$ cat src/rtl/io_arb_pkg.sv
`default_nettype none
// ============================================================================
// Module : io_arb_pkg
// Brief  : Shared widths, rw encoding and FSM states for io_bus_arbiter.
// Rev    : 1.0  initial release
// ============================================================================
package io_arb_pkg;

  localparam int IO_DATA_W = 16;
  localparam int IO_ADDR_W = 16;
  localparam int IO_BE_W   = 2;

  localparam logic RW_READ  = 1'b1;
  localparam logic RW_WRITE = 1'b0;

  typedef enum logic [1:0] {
    IDLE  = 2'd0,
    ISSUE = 2'd1,
    DONE  = 2'd2
  } arb_state_t;

endpackage
`default_nettype wire

$ cat src/rtl/io_bus_arbiter_if.sv
`default_nettype none
// ============================================================================
// Module : io_bus_arbiter_if
// Brief  : Requester-side and bridge-side signals of the I/O bus arbiter.
// Rev    : 1.0  initial release
// ============================================================================
interface io_bus_arbiter_if #(
  parameter int NUM_REQ = 2
);
  import io_arb_pkg::*;

  logic [NUM_REQ-1:0]           req_valid;
  logic [NUM_REQ-1:0]           req_rw;
  logic [IO_ADDR_W*NUM_REQ-1:0] req_address;
  logic [IO_BE_W*NUM_REQ-1:0]   req_byte_enable;
  logic [IO_DATA_W*NUM_REQ-1:0] req_write_data;
  logic [NUM_REQ-1:0]           req_done;
  logic [NUM_REQ-1:0]           req_error;
  logic [IO_DATA_W-1:0]         rd_data;

  logic [IO_ADDR_W-1:0]         io_address;
  logic                         io_bus_enable;
  logic [IO_BE_W-1:0]           io_byte_enable;
  logic                         io_rw;
  logic [IO_DATA_W-1:0]         io_write_data;
  logic                         io_acknowledge;
  logic [IO_DATA_W-1:0]         io_read_data;

  // The arbiter is the bus master towards the bridge.
  modport master (
    input  req_valid, req_rw, req_address, req_byte_enable, req_write_data,
    output req_done, req_error, rd_data,
    output io_address, io_bus_enable, io_byte_enable, io_rw, io_write_data,
    input  io_acknowledge, io_read_data
  );

  modport slave (
    output req_valid, req_rw, req_address, req_byte_enable, req_write_data,
    input  req_done, req_error, rd_data,
    input  io_address, io_bus_enable, io_byte_enable, io_rw, io_write_data,
    output io_acknowledge, io_read_data
  );

endinterface
`default_nettype wire

$ cat src/rtl/rr_pick.sv
`default_nettype none
// ============================================================================
// Module : rr_pick
// Brief  : Combinational round-robin picker, search starts after last_grant.
// Rev    : 1.0  initial release
// ============================================================================
module rr_pick #(
  parameter int NUM_REQ = 2,
  parameter int IDX_W   = 1
) (
  input  wire logic [NUM_REQ-1:0] req_valid,
  input  wire logic [IDX_W-1:0]   last_grant,
  output logic      [NUM_REQ-1:0] grant,
  output logic      [IDX_W-1:0]   index,
  output logic                    found
);

  logic [IDX_W-1:0] w_cand;

  always_comb begin
    grant  = '0;
    index  = '0;
    found  = 1'b0;
    w_cand = '0;
    for (int off = 1; off <= NUM_REQ; off++) begin
      w_cand = IDX_W'((int'(last_grant) + off) % NUM_REQ);
      if (!found && req_valid[w_cand]) begin
        found         = 1'b1;
        grant[w_cand] = 1'b1;
        index         = w_cand;
      end
    end
  end

endmodule
`default_nettype wire

$ cat src/rtl/io_bus_arbiter.sv
`default_nettype none
// ============================================================================
// Module : io_bus_arbiter
// Brief  : Round-robin arbiter serialising requesters onto one I/O bridge.
// Rev    : 1.0  initial release
// ============================================================================
module io_bus_arbiter
  import io_arb_pkg::*;
#(
  parameter int NUM_REQ = 2,
  parameter int TIMEOUT = 255
) (
  input wire logic         clk_clk,
  input wire logic         reset_reset,
  io_bus_arbiter_if.master bus
);

  localparam int                IDX_W      = $clog2(NUM_REQ);
  localparam int                CNT_W      = $clog2(TIMEOUT + 1);
  localparam logic [IDX_W-1:0]  LAST_RESET = IDX_W'(NUM_REQ - 1);
  localparam logic [CNT_W-1:0]  CNT_LIMIT  = CNT_W'(TIMEOUT);

  arb_state_t           r_state;
  logic [CNT_W-1:0]     r_cnt;
  logic [IDX_W-1:0]     r_last_grant;
  logic [IDX_W-1:0]     r_winner;
  logic [NUM_REQ-1:0]   r_winner_oh;
  logic                 r_io_bus_enable;
  logic [IO_ADDR_W-1:0] r_io_address;
  logic [IO_BE_W-1:0]   r_io_byte_enable;
  logic                 r_io_rw;
  logic [IO_DATA_W-1:0] r_io_write_data;
  logic [NUM_REQ-1:0]   r_req_done;
  logic [NUM_REQ-1:0]   r_req_error;
  logic [IO_DATA_W-1:0] r_rd_data;

  logic [NUM_REQ-1:0]   w_pick_oh;
  logic [IDX_W-1:0]     w_pick_idx;
  logic                 w_pick_found;
  logic [CNT_W-1:0]     w_cnt_next;

  logic [IO_ADDR_W-1:0] w_addr [NUM_REQ];
  logic [IO_BE_W-1:0]   w_be   [NUM_REQ];
  logic [IO_DATA_W-1:0] w_wdat [NUM_REQ];

  for (genvar i = 0; i < NUM_REQ; i++) begin : g_unpack
    assign w_addr[i] = bus.req_address[IO_ADDR_W*i +: IO_ADDR_W];
    assign w_be[i]   = bus.req_byte_enable[IO_BE_W*i +: IO_BE_W];
    assign w_wdat[i] = bus.req_write_data[IO_DATA_W*i +: IO_DATA_W];
  end

  rr_pick #(
    .NUM_REQ (NUM_REQ),
    .IDX_W   (IDX_W)
  ) u_rr_pick (
    .req_valid  (bus.req_valid),
    .last_grant (r_last_grant),
    .grant      (w_pick_oh),
    .index      (w_pick_idx),
    .found      (w_pick_found)
  );

  assign w_cnt_next = r_cnt + CNT_W'(1);

  always_ff @(posedge clk_clk) begin
    if (reset_reset) begin
      r_state          <= IDLE;
      r_cnt            <= '0;
      r_last_grant     <= LAST_RESET;
      r_winner         <= '0;
      r_winner_oh      <= '0;
      r_io_bus_enable  <= 1'b0;
      r_io_address     <= '0;
      r_io_byte_enable <= '0;
      r_io_rw          <= RW_WRITE;
      r_io_write_data  <= '0;
      r_req_done       <= '0;
      r_req_error      <= '0;
      r_rd_data        <= '0;
    end else begin
      r_req_done  <= '0;
      r_req_error <= '0;
      case (r_state)
        IDLE: begin
          if (w_pick_found) begin
            r_winner         <= w_pick_idx;
            r_winner_oh      <= w_pick_oh;
            r_io_rw          <= bus.req_rw[w_pick_idx];
            r_io_address     <= w_addr[w_pick_idx];
            r_io_byte_enable <= w_be[w_pick_idx];
            r_io_write_data  <= w_wdat[w_pick_idx];
            r_io_bus_enable  <= 1'b1;
            r_cnt            <= '0;
            r_state          <= ISSUE;
          end
        end
        ISSUE: begin
          // Acknowledge is tested first so it wins over a same-cycle timeout.
          if (bus.io_acknowledge) begin
            if (r_io_rw == RW_READ) begin
              r_rd_data <= bus.io_read_data;
            end
            r_req_done      <= r_winner_oh;
            r_io_bus_enable <= 1'b0;
            r_state         <= DONE;
          end else if (w_cnt_next == CNT_LIMIT) begin
            r_req_error     <= r_winner_oh;
            r_rd_data       <= '0;
            r_io_bus_enable <= 1'b0;
            r_state         <= DONE;
          end else begin
            r_cnt <= w_cnt_next;
          end
        end
        DONE: begin
          r_last_grant <= r_winner;
          r_state      <= IDLE;
        end
        default: r_state <= IDLE;
      endcase
    end
  end

  assign bus.req_done       = r_req_done;
  assign bus.req_error      = r_req_error;
  assign bus.rd_data        = r_rd_data;
  assign bus.io_address     = r_io_address;
  assign bus.io_bus_enable  = r_io_bus_enable;
  assign bus.io_byte_enable = r_io_byte_enable;
  assign bus.io_rw          = r_io_rw;
  assign bus.io_write_data  = r_io_write_data;

endmodule
`default_nettype wire

$ cat src/flat_wrapper.sv
// flat-port wrapper written by rule: the top's interface ports become plain ports
module io_bus_arbiter_flat import io_arb_pkg::*;
#(
  parameter int NUM_REQ = 2,
  parameter int TIMEOUT = 255
)
  (clk_clk, reset_reset, bus_req_valid, bus_req_rw, bus_req_address, bus_req_byte_enable, bus_req_write_data, bus_req_done, bus_req_error, bus_rd_data, bus_io_address, bus_io_bus_enable, bus_io_byte_enable, bus_io_rw, bus_io_write_data, bus_io_acknowledge, bus_io_read_data);
  io_bus_arbiter_if #(.NUM_REQ(NUM_REQ)) bus_i ();
  input wire logic clk_clk;
  input wire logic reset_reset;
  input wire logic [$bits(bus_i.req_valid)-1:0] bus_req_valid;
  input wire logic [$bits(bus_i.req_rw)-1:0] bus_req_rw;
  input wire logic [$bits(bus_i.req_address)-1:0] bus_req_address;
  input wire logic [$bits(bus_i.req_byte_enable)-1:0] bus_req_byte_enable;
  input wire logic [$bits(bus_i.req_write_data)-1:0] bus_req_write_data;
  output wire logic [$bits(bus_i.req_done)-1:0] bus_req_done;
  output wire logic [$bits(bus_i.req_error)-1:0] bus_req_error;
  output wire logic [$bits(bus_i.rd_data)-1:0] bus_rd_data;
  output wire logic [$bits(bus_i.io_address)-1:0] bus_io_address;
  output wire logic [$bits(bus_i.io_bus_enable)-1:0] bus_io_bus_enable;
  output wire logic [$bits(bus_i.io_byte_enable)-1:0] bus_io_byte_enable;
  output wire logic [$bits(bus_i.io_rw)-1:0] bus_io_rw;
  output wire logic [$bits(bus_i.io_write_data)-1:0] bus_io_write_data;
  input wire logic [$bits(bus_i.io_acknowledge)-1:0] bus_io_acknowledge;
  input wire logic [$bits(bus_i.io_read_data)-1:0] bus_io_read_data;
  assign bus_i.req_valid = bus_req_valid;
  assign bus_i.req_rw = bus_req_rw;
  assign bus_i.req_address = bus_req_address;
  assign bus_i.req_byte_enable = bus_req_byte_enable;
  assign bus_i.req_write_data = bus_req_write_data;
  assign bus_req_done = bus_i.req_done;
  assign bus_req_error = bus_i.req_error;
  assign bus_rd_data = bus_i.rd_data;
  assign bus_io_address = bus_i.io_address;
  assign bus_io_bus_enable = bus_i.io_bus_enable;
  assign bus_io_byte_enable = bus_i.io_byte_enable;
  assign bus_io_rw = bus_i.io_rw;
  assign bus_io_write_data = bus_i.io_write_data;
  assign bus_i.io_acknowledge = bus_io_acknowledge;
  assign bus_i.io_read_data = bus_io_read_data;
  io_bus_arbiter #(.NUM_REQ(NUM_REQ), .TIMEOUT(TIMEOUT)) u_core (.clk_clk(clk_clk), .reset_reset(reset_reset), .bus(bus_i));
endmodule
$ cat config.mk
export PLATFORM = ihp-sg13g2
export DESIGN_NAME = io_bus_arbiter_flat
export DESIGN_NICKNAME = d
export VERILOG_FILES = /design/src/rtl/io_arb_pkg.sv /design/src/rtl/io_bus_arbiter_if.sv /design/src/rtl/rr_pick.sv /design/src/rtl/io_bus_arbiter.sv /design/src/flat_wrapper.sv
export SDC_FILE = /design/constraint.sdc
export NUM_CORES = 1
export LEC_CHECK = 0
export BUFFER_PORTS_ARGS = -buffer_cell sg13g2_buf_2
export CORE_UTILIZATION = 56
export CTS_BUF_LIST = sg13g2_buf_8
export CTS_CLUSTER_SIZE = 5
export DETAILED_ROUTE_END_ITERATION = 12
export GPL_TIMING_DRIVEN = 0
export MAX_ROUTING_LAYER = Metal4
export PLACE_DENSITY = 0.95
export SKIP_CTS_REPAIR_TIMING = 1
export SYNTH_ARGS = -nofsm -noshare
export SYNTH_HDL_FRONTEND = slang
export SYNTH_SLANG_ARGS = --single-unit
$ cat constraint.sdc
create_clock -name clk_clk -period 1.75 [get_ports clk_clk]
set_clock_uncertainty 0.2 [all_clocks]
set_input_delay 0 -clock clk_clk [delete_from_list [all_inputs] [get_ports clk_clk]]
set_output_delay 0 -clock clk_clk [all_outputs]
set_load 0.01 [all_outputs]
==> results of run 1 <==
worst min-delay path by stage:
| stage | endpoint | slack [ps] | cells after the start |
|---|---|---|---|
| after global placement | u_core.bus.rd_data[9] | -40 | 3 |
| after floorplan | u_core.bus.req_done[0] | -100 | 1 |
| after CTS | u_core.bus.rd_data[11] | -280 | 3 |
| after detailed placement | u_core.bus.rd_data[11] | -40 | 3 |
| after global routing | u_core.bus.io_address[14] | -20 | 5 |
| final | u_core.bus.io_address[14] | -30 | 5 |
sequential cells by signal, indices dropped and copies added, names as in the netlist:
name	count
u_core.bus.io_address	16
u_core.bus.io_write_data	16
u_core.bus.rd_data	16
u_core.r_cnt	8
u_core.bus.io_byte_enable	2
u_core.bus.req_done	2
u_core.bus.req_error	2
u_core.r_state	2
u_core.bus.io_bus_enable	1
u_core.bus.io_rw	1
u_core.r_last_grant	1
u_core.r_winner	1
u_core.r_winner_oh	1
final cells by class:
class | count | area share
sequential | 69 | 0.309
timing repair buffer | 280 | 0.287
multi-input combinational | 307 | 0.263
tie | 69 | 0.0458
clock buffer | 17 | 0.0367
buffer | 37 | 0.0307
inverter | 43 | 0.0216
clock inverter | 11 | 0.00548
cell usage in the layout, fill, tap and decap left out, types with 7 or more instances in the layout:
cell type / netlist / final
a21oi_1: 41 / 41
and2_1: 7 / 7
and3_1: 39 / 39
buf_1: 24 / 65
buf_2: 10 / 156
buf_8: 3 / 20
dfrbpq_1: 69 / 69
dlygate4sd3_1: 0 / 93
inv_1: 42 / 53
nand2_1: 43 / 43
nand3_1: 8 / 8
nand4_1: 8 / 8
nor2_1: 40 / 40
nor3_1: 73 / 73
o21ai_1: 25 / 25
tiehi: 1 / 69
worst max-delay path: stages:
cell	delay, ps
dlygate4sd3_1	390
buf_2	100
or2_1	170
nand2_1	90
buf_2	100
buf_1	210
buf_2	160
buf_1	180
nor3_1	90
nor3_1	230
layer usage:
metal	up-vias	global-route usage	wire, um
Metal3	744	0.155	10600
Metal1	2274	-	-
Metal4	0	0.00676	6040
Metal2	2641	0.312	12400
Metal5	-	-	0
cell usage after synthesis:
library cell  number
nor3_1            73
dfrbpq_1          69
nand2_1           43
inv_1             42
a21oi_1           41
nor2_1            40
and3_1            39
o21ai_1           25
buf_1             24
buf_2             10
nand3_1            8
nand4_1            8
and2_1             7
buf_8              3
mux2_1             3
nor2b_1            3
a22oi_1            2
and4_1             2
nor4_1             2
or2_1              2
a21oi_2            1
a221oi_1           1
and3_2             1
and4_2             1
inv_2              1
nand2b_1           1
nand2b_2           1
nor2_2             1
nor2b_2            1
or3_1              1
tiehi              1
power groups by stage:
stage | combinational (uW) | clock [uW] | sequential [uW]
floorplan | 267 | 0 | 2360
global placement | 499 | 0 | 2340
detailed placement | 547 | 0 | 2340
CTS | 553 | 1180 | 2330
global route | 817 | 1280 | 2350
finish | 779 | 1230 | 2340
cells by family (layout without fill, tap and decap cells):
| kind of cell | count (synthesis) | in the layout | share of synthesized area |
|---|---|---|---|
| mux | 3 | 3 | 0.00797 |
| simple gates | 234 | 234 | 0.317 |
| compound gates | 70 | 70 | 0.0951 |
| flops | 69 | 69 | 0.495 |
| other cells | 1 | 69 | 0.00106 |
| buf+inv | 80 | 388 | 0.0837 |
through the flow:
step | power, uW | hold slack, ps | std cells | utilization | setup TNS, ps
after global routing | 4450 | -20.2 | 833 | 0.939 | -931
final | 4360 | -30.2 | 833 | 0.939 | -339
after global placement | 2840 | -39.4 | 671 | 0.743 | 0
after detailed placement | 2890 | -36.2 | 708 | 0.767 | 0
after floorplan | 2620 | -104 | 525 | - | 0
after CTS | 4060 | -276 | 736 | 0.806 | 0
==> impl_metrics.ini, run 1 <==
[critical_path]
crit_path_start = bus_req_valid[0]
r2r_setup_slack_ps = -60
reg2reg_to = u_core.bus.io_write_data[12]
crit_arrival_ps = 1720
crit_end = u_core.bus.io_write_data[12]
timing.rr.start = u_core.r_state[0]
cp_max_fo = 8
endpoint_kind = flop
r2r_cells = 8
crit_required_ps = 1590
worstSetupPathType = in2reg
start_kind = primary input

[clock_network]
numCtsBuffers = 17
cts.path.max_buffers = 2
cts_sinks = 69
cts_root_buf = buf_8
clkTransAtPathRegs_ps = 30
cts_tree = built
clk_latency_ps = 230
htreeDepth = 4

[floorplanning]
core_um2 = 11600
taps = 0
die_h_um = 145
io_pins = 147
start_util = 0.587
die_w_um = 145
num_rows = 28
fp.dieArea_um2 = 21200

[power_and_ir_drop]
p_comb_frac = 0.179
clkPwrFrac = 0.283
cell_internal_pwr_uw = 3360
p_leak_uw = 0.177
seqPwrFrac = 0.538
p_sw_frac = 0.229
p_per_area_nw_per_um2 = 399
power_switching_uw = 999
peakVddDrop_mv = 5.82

[timing]
finalSetupViolations = 8
finalWorstSetupSlack_ps = -133
tightest_slew_ps = 320
hold_violations = 1
period_needed_ps = 1880
relSlewSlack = 0.872
drv_slew = 0
timing.fmax_mhz = 531
holdWs_ps = -30.2
period_share = 1.08
drv_fanout = 1

[logic_synthesis]
seq_area_frac_synth = 0.495
synth.distinct_cells = 31
synth_area_leaders = dfrbpq_1, nor3_1, and3_1
netlist_area_um2 = 6830
synth_seq_cells = 69
yosys_warnings = 1
syn_inst = 457
synth_largest_area_cell = dfrbpq_1
avgSynthCellArea_um2 = 14.9
yosysTopAreaCellShare = 0.495

[route]
ant_nets = 0
wl_per_cell_um = 34.8
num_vias = 5659
routed_wl_um = 29000
drt_iter0_markers = 975
routed_via_density = 6.79
first_pass_iters = 5
drt_drc_violations_left = 0

[layout]
nFillCells = 205
synthToLayoutAreaGrowth_pct = 59.9
final_layout_size_suffix_gt1_frac = 0.220
nets = 915
antenna_cells = 0
design_area_um2 = 10900
multiInputGateArea_um2 = 2870
seq_area_um2 = 3380

[outcome]
violations = hold timing, fanout limit, setup timing
status = finished, violations left

[place]
place_congestion = 0.752
placed_cell_area_um2 = 8920
hpwlAfterDp_um = 14200
dpl_worst_slack_ps = 113
portBuffers = 146

[grt]
grt_pass1_vias = 4077
grt_usage = 0.158
antenna_found_initial = 0
grt_max_degree = 17
gr-total-overflow = 0
grt_first_pass_wirelength_um = 27000

[flow_run]
max-cap-violations = 0

[hold_path]
hp-start = bus_req_address[14]
worstHoldPathType = in2reg
(Power assumes the default switching activity.)
==> inputs of run 2 (changes only) <==
--- a/config.mk
+++ b/config.mk
@@ -13,6 +13,7 @@
 export GPL_TIMING_DRIVEN = 0
 export MAX_ROUTING_LAYER = Metal4
 export PLACE_DENSITY = 0.95
+export REMOVE_ABC_BUFFERS = 1
 export SKIP_CTS_REPAIR_TIMING = 1
 export SYNTH_ARGS = -nofsm -noshare
 export SYNTH_HDL_FRONTEND = slang
==> impl_metrics.ini, run 2 (synthesis results as in run 1) <==
[outcome]
status = finished, violations left
violations = hold timing, fanout limit, setup timing

[floorplanning]
core_um2 = 11600
start_util = 0.587
taps = 0
num_rows = 28
die_h_um = 145
fp.dieArea_um2 = 21200
io_pins = 147
die_w_um = 145

[layout]
final_cells = 810
synthToLayoutAreaGrowth_pct = 56.4
final_layout_size_suffix_gt1_frac = 0.215
nets = 892
layout_common_cells = buf_2, dlygate4sd3_1, nor3_1, dfrbpq_1, tiehi
antenna_cells = 0
mostFrequentLayoutCell = buf_2

[grt]
grt_first_pass_wirelength_um = 26300
grt_pass1_vias = 3984
grt_max_degree = 17
antenna_found_initial = 0
gr-total-overflow = 0
grt_usage = 0.152

[clock_network]
cts_root_buf = buf_8
cts.path.max_buffers = 2
cts_tree = built
numCtsBuffers = 17
cts_sinks = 69
clk_latency_ps = 220
clkTransAtPathRegs_ps = 40
htreeDepth = 4

[power_and_ir_drop]
cell_internal_pwr_uw = 3350
p_per_area_nw_per_um2 = 403
power_switching_uw = 955
seqPwrFrac = 0.543
clkPwrFrac = 0.285
p_comb_frac = 0.172
peakVddDrop_mv = 6.84
p_leak_uw = 0.179
p_sw_frac = 0.222

[timing]
tightest_slew_ps = 268
period_share = 1.06
relSlewSlack = 0.893
timing.fmax_mhz = 540
drv_fanout = 1
hold_violations = 1
period_needed_ps = 1850
drv_slew = 0
finalSetupViolations = 12
holdWs_ps = -2.50
finalWorstSetupSlack_ps = -101

[critical_path]
crit_arrival_ps = 1740
r2r_cells = 7
crit_required_ps = 1640
start_kind = flop
reg2reg_to = u_core.bus.rd_data[0]
cp_max_fo = 8
timing.rr.start = u_core.r_cnt[1]
worstSetupPathType = reg2reg
endpoint_kind = flop
crit_end = u_core.bus.rd_data[0]
r2r_setup_slack_ps = -100
crit_path_start = u_core.r_cnt[1]

[route]
num_vias = 5431
drt_iter0_markers = 732
ant_nets = 0
routed_via_density = 6.70
routed_wl_um = 27100
wl_per_cell_um = 33.4
dr_wl_metal4_um = 5600
wl_metal2_um = 12600
first_pass_iters = 5
dr_wl_metal3_um = 8860
drt_drc_violations_left = 0

[place]
portBuffers = 146
hpwlAfterDp_um = 13800
dpl_worst_slack_ps = -259
place_congestion = 0.699
dp_cells = 691

[hold_path]
worstHoldPathType = in2reg
worstHoldPathCells = 4

[flow_run]
max-cap-violations = 0
[run 2: cell type report]
class	instances	area (um^2)
Clock buffer	17	401
Timing Repair Buffer	294	3230
Multi-Input combinational cell	307	2870
Clock inverter	11	59.9
Tie cell	69	501
Sequential cell	69	3380
Inverter	43	236
Fill cell	257	953
[run 2: worst max-delay path: stages, from the launching register on]
cell,delay (ps)
dfrbpq_1,200
buf_1,180
and2_1,170
nand4_1,190
a21oi_2,140
buf_1,230
buf_1,260
o21ai_1,140
[run 2: metrics by stage]
stage	setup TNS [ps]	util	power, uW	cell area (um^2)
global placement	-18980	0.715	2810	8310
detailed placement	-2460	0.750	2870	8730
floorplan	-255	-	2580	6990
CTS	-197	0.790	4040	9190
global route	-1710	0.918	4420	10700
finish	-765	0.918	4300	10700
[run 2: power groups by stage]
stage	registers (uW)	logic, uW	clock network, uW
floorplan	2360	224	0
global placement	2340	473	0
detailed placement	2340	524	0
CTS	2320	527	1180
global route	2340	791	1290
finish	2340	742	1220
[run 2: how the worst min path moves through the flow]
stage                         startpoint                           to  slack (ps)
detailed placement   bus_io_read_data[3]        u_core.bus.rd_data[3]         -30
CTS                  bus_io_read_data[3]        u_core.bus.rd_data[3]        -270
finish                       reset_reset  u_core.bus.io_write_data[4]          -2
floorplan                    reset_reset              u_core.r_cnt[1]        -150
global route                 reset_reset  u_core.bus.io_write_data[4]         0.8
global placement    bus_io_read_data[13]       u_core.bus.rd_data[13]         -40
[run 2: layer usage]
| metal | up-vias | part of all wire | track usage |
|---|---|---|---|
| Metal5 | - | 0 | - |
| Metal4 | 0 | 0.21 | 0.00916 |
| Metal3 | 666 | 0.33 | 0.137 |
| Metal2 | 2538 | 0.47 | 0.314 |
| Metal1 | 2227 | - | - |
==> inputs of run 3 (changes only) <==
==> constraint.sdc (replaced) <==
create_clock -name clk_clk -period 2.3 [get_ports clk_clk]
set_clock_uncertainty 0.2 [all_clocks]
set_input_delay 0 -clock clk_clk [delete_from_list [all_inputs] [get_ports clk_clk]]
set_output_delay 0 -clock clk_clk [all_outputs]
set_load 0.01 [all_outputs]
==> impl_metrics.ini, run 3 (synthesis results as in run 1) <==
[grt]
grt_first_pass_wirelength_um = 26300
grtUsagemetal4 = 0.00916
grt_pass1_vias = 3984
gr-total-overflow = 0
antenna_found_initial = 0
grt_max_degree = 17
grt_util_metal3 = 0.137
gr-usage-metal2 = 0.314
grt.busiest_layer = Metal2
grt_usage = 0.152

[clock_network]
cts_sinks = 69
clk_latency_ps = 230
cts.path.max_buffers = 2
cts_tree = built
htreeDepth = 4
cts_root_buf = buf_8
clkTransAtPathRegs_ps = 30
numCtsBuffers = 17

[critical_path]
crit_chain = buf_2 -> buf_1 -> buf_1 -> or2_1 -> nand2_1 -> buf_1 -> buf_1 -> buf_1 -> nor3_1 -> dlygate4sd3_1 -> nor3_1
crit_family = buffers and inverters
cpMostUsedCell = buf_1
critPathBufInv = 7
r2r_setup_slack_ps = 240
crit_arrival_ps = 1960
cp_max_fo = 8
crit_required_ps = 2160
start_kind = primary input
endpoint_kind = flop
cpPeakStageDelay_ps = 400
critical_path.slowest_cell = dlygate4sd3_1
worstSetupPathType = in2reg

[power_and_ir_drop]
cell_internal_pwr_uw = 2590
power_uw = 3320
p_comb_frac = 0.183
clkPwrFrac = 0.282
seqPwrFrac = 0.535
power_switching_uw = 734
p_leak_uw = 0.177
p_sw_frac = 0.221
p_per_area_nw_per_um2 = 312
peakVddDrop_mv = 5.64

[route]
ant_nets = 0
routed_wl_um = 26300
wl_per_cell_um = 32.5
drt_drc_violations_left = 0
num_vias = 5347
drt_iter0_markers = 629
first_pass_iters = 5
routed_via_density = 6.61

[floorplanning]
die_h_um = 145
num_rows = 28
start_util = 0.587
taps = 0
die_w_um = 145
io_pins = 147
core_um2 = 11600
fp.dieArea_um2 = 21200

[layout]
multiInputGateArea_um2 = 2870
seq_area_um2 = 3380
nFillCells = 269
layout_common_cells = buf_2, dlygate4sd3_1, nor3_1, dfrbpq_1, tiehi
nets = 891
final_cells = 809
antenna_cells = 0
final_layout_size_suffix_gt1_frac = 0.210
mostFrequentLayoutCell = buf_2
synthToLayoutAreaGrowth_pct = 56.0

[timing]
drv_slew = 0
period_needed_ps = 2100
drv_fanout = 1
relSlewSlack = 0.894
finalSetupViolations = 0
hold_violations = 1
timing.fmax_mhz = 476
rsz0062_at_grt = false
period_share = 0.913
holdWs_ps = -1.26
tightest_slew_ps = 265
finalWorstSetupSlack_ps = 199
finalSetupTns_ps = 0

[outcome]
violations = hold timing, fanout limit
status = finished, violations left

[place]
dp_cells = 691
dpl_worst_slack_ps = 291
place_congestion = 0.699
hpwlAfterDp_um = 13800
portBuffers = 146

[flow_run]
max-cap-violations = 0

[hold_path]
worstHoldPathType = in2reg
## run 3: path summary, 6_finish.rpt
kind / startpoint / to / cells past startpoint
setup / recovery: bus_req_valid[1] / u_core.bus.io_address[2] / 11
hold / removal: reset_reset / u_core.bus.io_write_data[10] / 4
setup reg to reg: u_core.r_state[0] / u_core.bus.io_write_data[9] / 8
hold reg to reg: u_core.bus.rd_data[1] / u_core.bus.rd_data[1] / 2
## run 3: layout make-up
cell class,count,share of cell area
Multi-Input combinational cell,307,0.269
Clock inverter,11,0.00562
Clock buffer,17,0.0376
Timing Repair Buffer,293,0.301
Inverter,43,0.0221
Tie cell,69,0.0470
Sequential cell,69,0.317
## run 3: power by group through the flow
| stage | Combinational, uW | Clock, uW | Sequential [uW] |
|---|---|---|---|
| after floorplan | 171 | 0 | 1790 |
| final | 608 | 935 | 1780 |
| after detailed placement | 399 | 0 | 1780 |
| after CTS | 401 | 900 | 1770 |
| after global routing | 648 | 982 | 1780 |
| after global placement | 360 | 0 | 1780 |
## run 3: tightest hold or removal path, stage by stage
cell    delay [ps]
buf_2           70
buf_1          100
buf_1          150
nor3_1          70
## run 3: per-layer routing
metal | wire length, um | vias up
Metal3 | 8880 | 640
Metal5 | 0 | -
Metal4 | 4790 | 0
Metal2 | 12600 | 2487
Metal1 | - | 2220
## run 3: per-stage QoR
stage | utilization | cell area, um^2
after floorplan | - | 6990
after global placement | 0.715 | 8310
after detailed placement | 0.750 | 8730
after CTS | 0.790 | 9190
after global routing | 0.916 | 10700
final | 0.916 | 10700
